[src/rtl/rysy_pkg.sv]
// Shared encodings for the fetch stage and the instruction-register stage.
package rysy_pkg;
    localparam int REG_LEN = 32;

    typedef enum logic [1:0] {
        INST_OLD = 2'b00,
        INST_NOP = 2'b01,
        INST_MEM = 2'b10
    } inst_sel_e;

    typedef enum logic [1:0] {
        ST_BOOT  = 2'b00,
        ST_RUN   = 2'b01,
        ST_FLUSH = 2'b10
    } fetch_state_e;
endpackage

[src/rtl/fetch_ctrl.sv]
// Instruction fetch controller: pc sequencing, branch flush and stall replay
// in front of a synchronous instruction memory.
module fetch_ctrl
    import rysy_pkg::*;
#(
    parameter logic [REG_LEN-1:0] RESET_VECTOR = 32'h00000000,
    parameter int unsigned        FLUSH_CYCLES = 2
) (
    input  logic               clk,
    input  logic               rst,
    input  logic               stall,
    input  logic               branch_taken,
    input  logic [REG_LEN-1:0] branch_target,
    input  logic               imem_ready,
    output logic [REG_LEN-1:0] imem_addr,
    output logic               imem_re,
    output logic [1:0]         inst_sel,
    output logic [REG_LEN-1:0] pc_inst
);
    localparam logic [3:0] FLUSH_INIT = 4'(FLUSH_CYCLES - 1);

    logic [REG_LEN-1:0] pc_q, pc_d;
    logic [REG_LEN-1:0] req_addr_q, req_addr_d;
    logic [REG_LEN-1:0] pc_inst_q, pc_inst_d;
    logic               rvalid_q, rvalid_d;
    logic [3:0]         flush_cnt_q, flush_cnt_d;
    fetch_state_e       state_q, state_d;

    assign imem_addr = pc_q;
    assign pc_inst   = pc_inst_q;

    always_comb begin
        inst_sel = INST_NOP;
        imem_re  = 1'b0;
        if (rst || branch_taken) begin
            inst_sel = INST_NOP;
        end else if (stall) begin
            inst_sel = INST_OLD;
        end else begin
            if (rvalid_q) inst_sel = INST_MEM;
            imem_re = (state_q == ST_RUN);
        end
    end

    always_comb begin
        pc_d        = pc_q;
        req_addr_d  = req_addr_q;
        pc_inst_d   = pc_inst_q;
        rvalid_d    = rvalid_q;
        flush_cnt_d = flush_cnt_q;
        state_d     = state_q;
        if (branch_taken) begin
            pc_d        = branch_target & ~REG_LEN'(3);
            rvalid_d    = 1'b0;
            flush_cnt_d = FLUSH_INIT;
            state_d     = ST_FLUSH;
        end else if (stall) begin
            // Data returning during a stall cannot be latched; re-fetch it later.
            if (rvalid_q) begin
                pc_d     = req_addr_q;
                rvalid_d = 1'b0;
            end
        end else begin
            if (rvalid_q) pc_inst_d = req_addr_q;
            rvalid_d = 1'b0;
            case (state_q)
                ST_BOOT: state_d = ST_RUN;
                ST_RUN: begin
                    if (imem_ready) begin
                        req_addr_d = pc_q;
                        pc_d       = pc_q + REG_LEN'(4);
                        rvalid_d   = 1'b1;
                    end
                end
                ST_FLUSH: begin
                    if (flush_cnt_q == 4'd0) state_d = ST_RUN;
                    else                     flush_cnt_d = flush_cnt_q - 4'd1;
                end
                default: state_d = ST_BOOT;
            endcase
        end
    end

    always_ff @(posedge clk) begin
        if (rst) begin
            pc_q        <= RESET_VECTOR;
            req_addr_q  <= RESET_VECTOR;
            pc_inst_q   <= RESET_VECTOR;
            rvalid_q    <= 1'b0;
            flush_cnt_q <= 4'd0;
            state_q     <= ST_BOOT;
        end else begin
            pc_q        <= pc_d;
            req_addr_q  <= req_addr_d;
            pc_inst_q   <= pc_inst_d;
            rvalid_q    <= rvalid_d;
            flush_cnt_q <= flush_cnt_d;
            state_q     <= state_d;
        end
    end
endmodule

[config.mk]
export PLATFORM = ihp-sg13g2
export DESIGN_NAME = fetch_ctrl
export DESIGN_NICKNAME = d
export VERILOG_FILES = /design/src/rtl/rysy_pkg.sv /design/src/rtl/fetch_ctrl.sv
export SDC_FILE = /design/constraint.sdc
export NUM_CORES = 1
export LEC_CHECK = 0
export ABC_AREA = 1
export CAP_MARGIN = 20
export CELL_PAD_IN_SITES_DETAIL_PLACEMENT = 0
export CELL_PAD_IN_SITES_GLOBAL_PLACEMENT = 1
export CORE_MARGIN = 20
export CORE_UTILIZATION = 49
export CTS_CLUSTER_SIZE = 4
export DETAILED_ROUTE_END_ITERATION = 7
export DONT_BUFFER_PORTS = 1
export PLACE_DENSITY_LB_ADDON = 0.1
export SLEW_MARGIN = 20
export SYNTH_ARGS = -nofsm -noshare
export SYNTH_HDL_FRONTEND = slang
export SYNTH_SLANG_ARGS = --single-unit
[constraint.sdc]
create_clock -name clk -period 3.2 [get_ports clk]
set_clock_uncertainty 0.05 [all_clocks]
set_input_delay 0.64 -clock clk [delete_from_list [all_inputs] [get_ports clk]]
set_output_delay 0.64 -clock clk [all_outputs]
set_load 0.02 [all_outputs]
==> run_results.csv, run 1 <==
group,metric,value,unit
worst_setup_path,r2r_start,"imem_addr[3]$_SDFFE_PP0P_",
floorplan,die-area,31300,µm²
pwr,switchingPower,0.000432,W
clocking,cts_tree,"done",
floorplan,die_w,177,µm
finish,diodes,0,
pwr,powerDensity,253,nW/µm²
flow_run,drv_cap,0,
worst_setup_path,cpMaxStageDelayCell,"dfrbpq_1",
worst_setup_path,reg2reg_slack,0.35,ns
global_routing,grt_max_degree,37,
placement,place_congestion,0.518,
route,drc,0,
clocking,root_buffer,"buf_4",
finish,layout-drive-gt1-share,3.87,%
sta,hold_viol,0,
sta,drv_slew,0,
sta,max_slew_margin,82.1,%
pwr,swShare,16.4,%
pwr,p_clk_share,26.6,%
worst_setup_path,max_stage_delay,0.30,ns
finish,final_cell_mix,"inv_1 (126), dfrbpq_1 (103), tiehi (103), o21ai_1 (78), a21oi_1 (77)",
worst_setup_path,worstSetupStartpointType,"flip-flop",
worst_hold_path,min_from,"flush_cnt_q[3]$_SDFFE_PP0P_",
worst_setup_path,crit_start,"imem_addr[3]$_SDFFE_PP0P_",
route,drt_wl_total,18.3,mm
worst_hold_path,min_path_cells,2,
clocking,cts.repair.resized,0,
worst_hold_path,min_to,"flush_cnt_q[3]$_SDFFE_PP0P_",
clocking,htree_levels,4,
global_routing,gr-usage-all-layers,8.02,%
floorplan,pin_count,104,
clocking,path_clk_slew,0.04,ns
yosys,syn_avg_cell_area,15.6,µm²
clocking,cts_buffer_depth,2,
sta,setup_tns,0,ns
clocking,cts-buffers-inserted,17,
worst_setup_path,path_max_fanout,5,
floorplan,initial_core_util,50.8,%
finish,design_area,10400,µm²
floorplan,taps,0,
floorplan,die_y,177,µm
route,postRouteAntennaNets,0,
pwr,leakage,518,nW
worst_setup_path,cpMostUsedCell,"nor3_2",
sta,fin_crit,2.85,ns
clocking,cts_num_sinks,103,
finish,final_net_count,753,
worst_setup_path,r2r_end,"imem_addr[31]$_SDFFE_PP0P_",
finish,final_common_cell,"inv_1",
placement,place_ws,0.336,ns
route,wl_per_cell,25.2,µm
sta,setup_slack,0.345,ns
placement,postPlaceCellArea,9960,µm²
global_routing,overflow,0,
route,routed_via_density,5.83,
yosys,ys_warn_count,1,
yosys,netlist_area,9200,µm²
worst_setup_path,cp.required,3.36,ns
route,first_pass_iters,4,
pwr,vdd_drop_max,3.71,mV
worst_setup_path,reg2regPathDepth,17,
pwr,seq_power_share,69.2,%
floorplan,core.rowCount,35,
worst_setup_path,crit_chain,"nand2_2, nor3_2, nand4_1, buf_2, nor3_2, nand4_1, nor3_2, nand4_1, nor3_2, nand3_1, nor3_2, nand3_1, nor3_2, nand2_2, nand2_1, nand3_1, a21oi_1",
sta,tightest_slew,0.450,ns
finish,fill_cells,999,
yosys,synth.distinct_cells,21,
yosys,yosysSeqAreaShare,54.9,%
sta,fmaxAchievable,0.350,GHz
finish,area_growth,13.2,%
floorplan,core_area,18100,µm²
global_routing,grt_pass1_wl,28.1,mm
route,drt_iter0_drc,288,
placement,port-buffer-count,0,
sta,fanout_violations,1,
sta,period_share,89.2,%
pwr,pwr-share-comb,4.2,%
pwr,power.internal,0.00220,W
route,num_vias,4218,
global_routing,antenna_found_initial,0,
worst_hold_path,hold_path_class,"flip-flop to flip-flop",
worst_setup_path,crit_arrival,3.02,ns
sta,setup_viol,0,
worst_setup_path,crit_type,"flip-flop to flip-flop",
placement,dp_hpwl,14.6,mm
yosys,synthCells,588,
outcome,status,"finished, violations left",
yosys,ys_seq_elements,103,
clocking,clk_latency,0.33,ns
worst_setup_path,critPathCaptureType,"flip-flop",
global_routing,grt_pass1_vias,4124,
sta,rsz0062_at_grt,"false",
outcome,violations,"max-fanout violations",
registers in the layout, indices dropped and copies added (netlist names):
| name | count |
|---|---|
| state_q | 2 |
| imem_addr | 32 |
| req_addr_q | 32 |
| pc_inst | 32 |
| rvalid_q | 1 |
| flush_cnt_q | 4 |
final cells by class:
| type | count | area (µm²) | share of cell area (%) |
|---|---|---|---|
| Sequential cell | 103 | 5050 | 48.5 |
| Multi-Input combinational cell | 326 | 3190 | 30.7 |
| Timing Repair Buffer | 48 | 350 | 3.36 |
| Clock inverter | 9 | 49.0 | 0.470 |
| Inverter | 117 | 637 | 6.12 |
| Clock buffer | 17 | 392 | 3.76 |
| Tie cell | 103 | 748 | 7.18 |
cell usage after synthesis (all sizes together):
cell type  number  area [µm²]
a221oi         51         740
buf            41         314
nor2           26         189
a22oi           2        21.7
inv           117         637
nor4            1        10.9
a21oi          78         713
nand2b          4        41.7
nand2          39         290
nand4           4        43.5
dfrbpq        103        5050
o21ai          78         708
nor3           10         134
nor2b           2        18.1
nand3          31         281
tiehi           1        7.26
metal layers:
layer	global-route usage, %	routed length, µm
Metal4	0	269
Metal5	0	0
Metal3	13.7	8710
Metal2	19.0	9270
power by group through the flow:
stage / logic [W] / clock network [W] / registers (W)
floorplan: 0.0000939 / 0 / 0.00183
global placement: 0.000105 / 0 / 0.00184
detailed placement: 0.000108 / 0 / 0.00184
CTS: 0.000109 / 0.000722 / 0.00182
global route: 0.000127 / 0.000769 / 0.00182
finish: 0.000112 / 0.000699 / 0.00182
kinds of logic after synthesis:
| group | after synthesis | share of synthesized area (%) |
|---|---|---|
| AOI/OAI and AO/OA | 209 | 23.7 |
| buffers and inverters | 158 | 10.3 |
| and+or+nand+nor | 117 | 11.0 |
| DFF | 103 | 54.9 |
| other | 1 | 0.0789 |
metrics by stage:
| stage | total power (W) | hold slack [ns] | util (%) | std cells |
|---|---|---|---|---|
| finish | 0.00263 | 0.236 | 57.5 | 723 |
| floorplan | 0.00192 | 0.209 | - | 690 |
| CTS | 0.00265 | 0.240 | 57.5 | 722 |
| global route | 0.00272 | 0.264 | 57.5 | 723 |
| detailed placement | 0.00195 | 0.228 | 55.0 | 696 |
| global placement | 0.00195 | 0.223 | 55.0 | 696 |
timing repair:
action	CTS	global route
setup buffers	0	1
setup endpoints to repair	0	1
hold buffers	0	0
critical path, delay by kind of cell (launching register included):
family                 cells  cell delay, ns
and+or+nand+nor           15            2.18
AOI/OAI and AO/OA          1            0.08
DFF                        1            0.30
buffers and inverters      1            0.12
how the worst max path moves through the flow:
stage / depth (start not counted) / to
2_1_floorplan: 16 / imem_addr[30]$_SDFFE_PP0P_
3_3_place_gp: 16 / imem_addr[31]$_SDFFE_PP0P_
3_5_place_dp: 16 / imem_addr[31]$_SDFFE_PP0P_
4_1_cts: 16 / imem_addr[31]$_SDFFE_PP0P_
5_1_grt: 17 / imem_addr[31]$_SDFFE_PP0P_
6_report: 17 / imem_addr[31]$_SDFFE_PP0P_
Note: power is estimated with default switching activity, not from simulation.
==> inputs of run 2 (changes only) <==
==> constraint.sdc (replaced) <==
create_clock -name clk -period 3.2 [get_ports clk]
set_clock_uncertainty 0.05 [all_clocks]
set_input_delay 0.64 -clock clk [delete_from_list [all_inputs] [get_ports clk]]
set_output_delay 0.64 -clock clk [all_outputs]
set_load 0.005 [all_outputs]
==> run 2 against run 1 <==
The run still ends with max-fanout violations unresolved. Global-route usage is 0.13 points higher. Power is 0.47% lower. Combinational power hardly changed. Final cell count is 0.14% higher.
==> run_results.csv, run 2 (synthesis gave the netlist of run 1 again) <==
group,metric,value,unit
pwr,powerDensity,251,nW/µm²
floorplan,initial_core_util,50.8,%
clocking,clk_latency,0.34,ns
route,drc,0,
finish,layout-drive-gt1-share,4.01,%
worst_setup_path,reg2reg_slack,0.40,ns
placement,postPlaceCellArea,9960,µm²
worst_setup_path,worstSetupStartpointType,"flip-flop",
clocking,path_clk_slew,0.04,ns
sta,fmaxAchievable,0.358,GHz
sta,fanout_violations,1,
worst_setup_path,crit_arrival,2.97,ns
clocking,root_buffer,"buf_4",
worst_setup_path,critPathCaptureType,"flip-flop",
worst_hold_path,hold_path_class,"flip-flop to flip-flop",
sta,setup_tns,0,ns
sta,drv_slew,0,
placement,place_congestion,0.514,
sta,rsz0062_at_grt,"false",
floorplan,die_y,177,µm
clocking,cts_tree,"done",
clocking,cts_buffer_depth,2,
finish,design_area,10400,µm²
global_routing,grt_max_degree,37,
worst_hold_path,min_path_cells,2,
sta,hold_viol,0,
global_routing,antenna_found_initial,0,
route,routed_via_density,5.82,
clocking,htree_levels,4,
placement,dp_hpwl,14.6,mm
floorplan,taps,0,
global_routing,overflow,0,
sta,period_share,87.4,%
pwr,total_power,0.00262,W
finish,final_net_count,754,
clocking,cts_num_sinks,103,
sta,whs,0.233,ns
global_routing,grt_pass1_wl,28.3,mm
outcome,violations,"max-fanout violations",
floorplan,core.rowCount,35,
finish,diodes,0,
outcome,status,"finished, violations left",
finish,final_common_cell,"inv_1",
sta,setup_viol,0,
route,first_pass_iters,4,
floorplan,die-area,31300,µm²
finish,area_growth,13.4,%
placement,port-buffer-count,0,
flow_run,drv_cap,0,
floorplan,core_area,18100,µm²
worst_setup_path,cp.required,3.37,ns
worst_setup_path,path_max_fanout,5,
finish,fill_cells,1014,
route,wl_per_cell,25.3,µm
sta,max_slew_margin,83.4,%
finish,final_cell_mix,"inv_1 (126), dfrbpq_1 (103), tiehi (103), o21ai_1 (78), a21oi_1 (77)",
route,num_vias,4212,
worst_setup_path,reg2regPathDepth,17,
pwr,leakage,512,nW
floorplan,die_w,177,µm
sta,tightest_slew,0.416,ns
pwr,vdd_drop_max,3.77,mV
route,drt_iter0_drc,235,
route,drt_wl_total,18.3,mm
route,postRouteAntennaNets,0,
global_routing,gr-usage-all-layers,8.16,%
clocking,cts-buffers-inserted,17,
floorplan,pin_count,104,
global_routing,grt_pass1_vias,4184,
worst_setup_path,crit_type,"flip-flop to flip-flop",
sta,fin_crit,2.80,ns
[run 2: cell count changes in the layout (fill, tap and decap cells not counted), sizes merged]
cell | before | now
buf | 65 | 66
[run 2: area by class of cell]
cell class	count	area, µm²	share of cell area [%]
inverters	117	637	6.11
multi-input cells	326	3190	30.6
tie cells	103	748	7.17
repair buffers	49	365	3.50
clock buffers	17	392	3.76
clock inverters	9	49.0	0.470
flip-flops and latches	103	5050	48.4
[run 2: worst paths after layout]
kind                                     from                           to
setup reg to reg    imem_addr[3]$_SDFFE_PP0P_   imem_addr[30]$_SDFFE_PP0P_
hold reg to reg   flush_cnt_q[3]$_SDFFE_PP0P_  flush_cnt_q[3]$_SDFFE_PP0P_
setup / recovery    imem_addr[3]$_SDFFE_PP0P_   imem_addr[30]$_SDFFE_PP0P_
hold / removal    flush_cnt_q[3]$_SDFFE_PP0P_  flush_cnt_q[3]$_SDFFE_PP0P_
[run 2: timing repair]
action / 4_1_cts / 5_1_grt
setup buffers: 0 / 2
setup endpoints to repair: 0 / 1
hold endpoints to repair: 0 / 0
hold buffers: 0 / 0
resized for setup: 0 / 0
[run 2: metrics by stage]
step	util [%]	instances	setup WS, ns
floorplan	-	690	0.886
global placement	55.1	696	0.430
detailed placement	55.1	696	0.342
CTS	57.5	722	0.303
global route	57.6	724	0.148
finish	57.6	724	0.403
[run 2: layer usage]
layer / wire, µm / share of wire, % / GRT usage [%] / vias to the layer above
Metal2: 9020 / 49 / 19.1 / 1873
Metal1: - / - / - / 2253
Metal4: 538 / 2.9 / 0.393 / 0
Metal5: 0 / 0 / 0 / -
Metal3: 8750 / 48 / 13.8 / 86
[run 2: critical path: stages, from the launching register on]
cell and delay, ns:
dfrbpq_1 0.26, nand2_2 0.12, nor3_2 0.14, nand4_1 0.26, nor3_2 0.14, nand4_1 0.24, nor3_2 0.15, nand4_1 0.12
buf_4 0.11, nor3_2 0.10, nand3_1 0.18, nor3_2 0.16, nand3_1 0.21, nor3_2 0.15, inv_1 0.09, nand2b_2 0.03
nand3_1 0.08, a21oi_2 0.07
[run 2: power by group]
group	switching, W	internal, W
clock network	0.000316	0.000386
registers	0.0000275	0.00178
logic	0.0000759	0.0000345
total	0.000419	0.00220
==> inputs of run 3 (changes only) <==
--- a/config.mk
+++ b/config.mk
@@ -10,7 +10,7 @@
 export CELL_PAD_IN_SITES_DETAIL_PLACEMENT = 0
 export CELL_PAD_IN_SITES_GLOBAL_PLACEMENT = 1
 export CORE_MARGIN = 20
-export CORE_UTILIZATION = 49
+export CORE_UTILIZATION = 44
 export CTS_CLUSTER_SIZE = 4
 export DETAILED_ROUTE_END_ITERATION = 7
 export DONT_BUFFER_PORTS = 1
==> constraint.sdc (replaced) <==
create_clock -name clk -period 2.4 [get_ports clk]
set_clock_uncertainty 0.05 [all_clocks]
set_input_delay 0.48 -clock clk [delete_from_list [all_inputs] [get_ports clk]]
set_output_delay 0.48 -clock clk [all_outputs]
set_load 0.005 [all_outputs]
==> run 3 against run 2 <==
The flow still finishes with violations (max-fanout violations). Clock-buffer cell count unchanged. Worst hold slack worse by 0.043 ns. Critical path depth unchanged. Largest cell class unchanged. Largest power group unchanged.
==> run_results.csv, run 3 (synthesis gave the netlist of run 1 again) <==
group,metric,value,unit
outcome,status,"finished, violations left",
outcome,violations,"max-fanout violations",
route,first_pass_iters,4,
worst_setup_path,reg2reg_slack,0.07,ns
pwr,powerDensity,372,nW/µm²
finish,layout-drive-gt1-share,5.52,%
floorplan,die-area,34100,µm²
clocking,root_buffer,"buf_8",
finish,post-route-util,54.3,%
pwr,vdd_drop_max,3.86,mV
worst_setup_path,worstSetupStartpointType,"flip-flop",
placement,place_congestion,0.519,
pwr,leakage,624,nW
clocking,cts_num_sinks,103,
route,wl_per_cell,25.7,µm
sta,fanout_violations,1,
worst_setup_path,r2r_start,"imem_addr[2]$_SDFFE_PP0P_",
worst_setup_path,cp.required,2.52,ns
global_routing,grt_max_degree,37,
finish,final_net_count,773,
placement,dp_hpwl,15.2,mm
route,drt_wl_total,19.1,mm
worst_setup_path,r2r_end,"imem_addr[31]$_SDFFE_PP0P_",
worst_setup_path,cpMaxStageDelayCell,"dfrbpq_1",
global_routing,antenna_found_initial,0,
sta,setup_viol,0,
route,drt_iter0_drc,249,
clocking,clk_latency,0.30,ns
placement,place_ws,0.0536,ns
global_routing,grt_pass1_vias,4340,
route,wl_metal2,9.47,mm
route,dr_wl_metal4,517,µm
worst_setup_path,crit_arrival,2.45,ns
clocking,cts_tree,"done",
floorplan,core_area,20100,µm²
finish,final_common_cell,"inv_1",
finish,area_growth,19.0,%
route,drc,0,
sta,tightest_slew,0.335,ns
sta,setup_tns,0,ns
sta,period_share,97.2,%
clocking,path_clk_slew,0.03,ns
floorplan,taps,0,
floorplan,core.rowCount,37,
worst_setup_path,reg2regPathDepth,17,
route,metal3_length,9.12,mm
worst_setup_path,crit_start,"imem_addr[2]$_SDFFE_PP0P_",
route,postRouteAntennaNets,0,
worst_setup_path,crit_chain,"nand2_2, nor3_2, nand4_1, nor3_2, nand4_1, nor3_2, nand4_1, buf_2, nor3_2, nand3_1, nor3_2, nand3_1, nor3_2, nand2_2, nand2_1, nand3_1, a21oi_1",
worst_setup_path,crit_end,"imem_addr[31]$_SDFFE_PP0P_",
worst_setup_path,crit_buf_inv,1,
global_routing,gr-usage-all-layers,7.75,%
global_routing,overflow,0,
finish,diodes,0,
worst_setup_path,critPathTopFamily,"simple AND/OR/NAND/NOR gates",
placement,port-buffer-count,0,
floorplan,die_y,185,µm
clocking,cts-buffers-inserted,17,
worst_setup_path,path_depth,17,
route,num_vias,4327,
sta,fmaxAchievable,0.429,GHz
clocking,cts_hold_buf,0,
route,routed_via_density,5.82,
worst_setup_path,path_max_fanout,4,
sta,max_slew_margin,86.7,%
floorplan,die_w,185,µm
sta,whs,0.190,ns
clocking,cts_buffer_depth,2,
worst_setup_path,critPathCaptureType,"flip-flop",
sta,fin_crit,2.33,ns
worst_setup_path,max_stage_delay,0.19,ns
sta,hold_viol,0,
floorplan,initial_core_util,45.7,%
global_routing,grt_pass1_wl,29.4,mm
worst_setup_path,crit_type,"flip-flop to flip-flop",
worst_hold_path,hold_path_class,"primary input to flip-flop",
flow_run,drv_cap,0,
sta,drv_slew,0,
finish,final_cell_mix,"inv_1 (122), tiehi (103), dfrbpq_1 (102), o21ai_1 (78), a21oi_1 (77)",
floorplan,pin_count,104,
worst_setup_path,cpMostUsedCell,"nor3_2",
sta,setup_slack,0.0670,ns
sta,rsz0062_at_grt,"true",
clocking,htree_levels,4,
-- run 3: cell count changes in the layout (fill, tap and decap cells not counted) --
cell | before | now
buf_4 | 2 | 0
buf_2 | 1 | 6
nor2_2 | 0 | 1
buf_16 | 0 | 16
buf_8 | 16 | 1
inv_2 | 0 | 4
dfrbpq_1 | 103 | 102
nand2_2 | 2 | 4
dfrbpq_2 | 0 | 1
inv_1 | 126 | 122
nor2_1 | 26 | 25
nand2_1 | 37 | 35
buf_1 | 47 | 62
-- run 3: where the power goes --
group          total [W]  internal (W)  switching [W]
Combinational   0.000157     0.0000485       0.000108
Sequential       0.00241       0.00238      0.0000334
Clock            0.00151       0.00101       0.000501
-- run 3: final cells by class --
cell class / instances / area, µm²
clock buffers: 17 / 749
clock inverters: 9 / 49.0
fillers: 1145 / 9200
inverters: 117 / 644
multi-input cells: 326 / 3200
flip-flops and latches: 103 / 5050
tie cells: 103 / 748
repair buffers: 68 / 504
-- run 3: timing repair --
action	CTS	global route
setup endpoints to repair	0	8
endpoints found under the hold margin	0	0
resized for setup	0	10
setup buffers	0	10
-- run 3: worst min path at each step --
stage,slack [ns],cells past startpoint,end,from
floorplan,0.21,2,flush_cnt_q[3]$_SDFFE_PP0P_,flush_cnt_q[3]$_SDFFE_PP0P_
global placement,0.22,2,flush_cnt_q[3]$_SDFFE_PP0P_,flush_cnt_q[3]$_SDFFE_PP0P_
detailed placement,0.22,2,flush_cnt_q[3]$_SDFFE_PP0P_,flush_cnt_q[3]$_SDFFE_PP0P_
CTS,0.18,1,rvalid_q$_SDFF_PP0_,stall
global route,0.17,1,rvalid_q$_SDFF_PP0_,stall
finish,0.19,1,flush_cnt_q[0]$_SDFFE_PP0P_,rst
-- run 3: per-layer routing --
metal	part of all wire, %	up-vias	track usage, %
Metal5	0	-	0
Metal4	2.7	0	0.280
Metal3	48	100	13.2
Metal2	50	1931	18.0
Metal1	-	2296	-
-- run 3: stage by stage --
stage	cells	instance area [µm²]	total power, W
global placement	707	10000	0.00258
finish	743	10900	0.00408
detailed placement	707	10000	0.00259
floorplan	690	9940	0.00254
CTS	733	10800	0.00411
global route	743	10900	0.00420
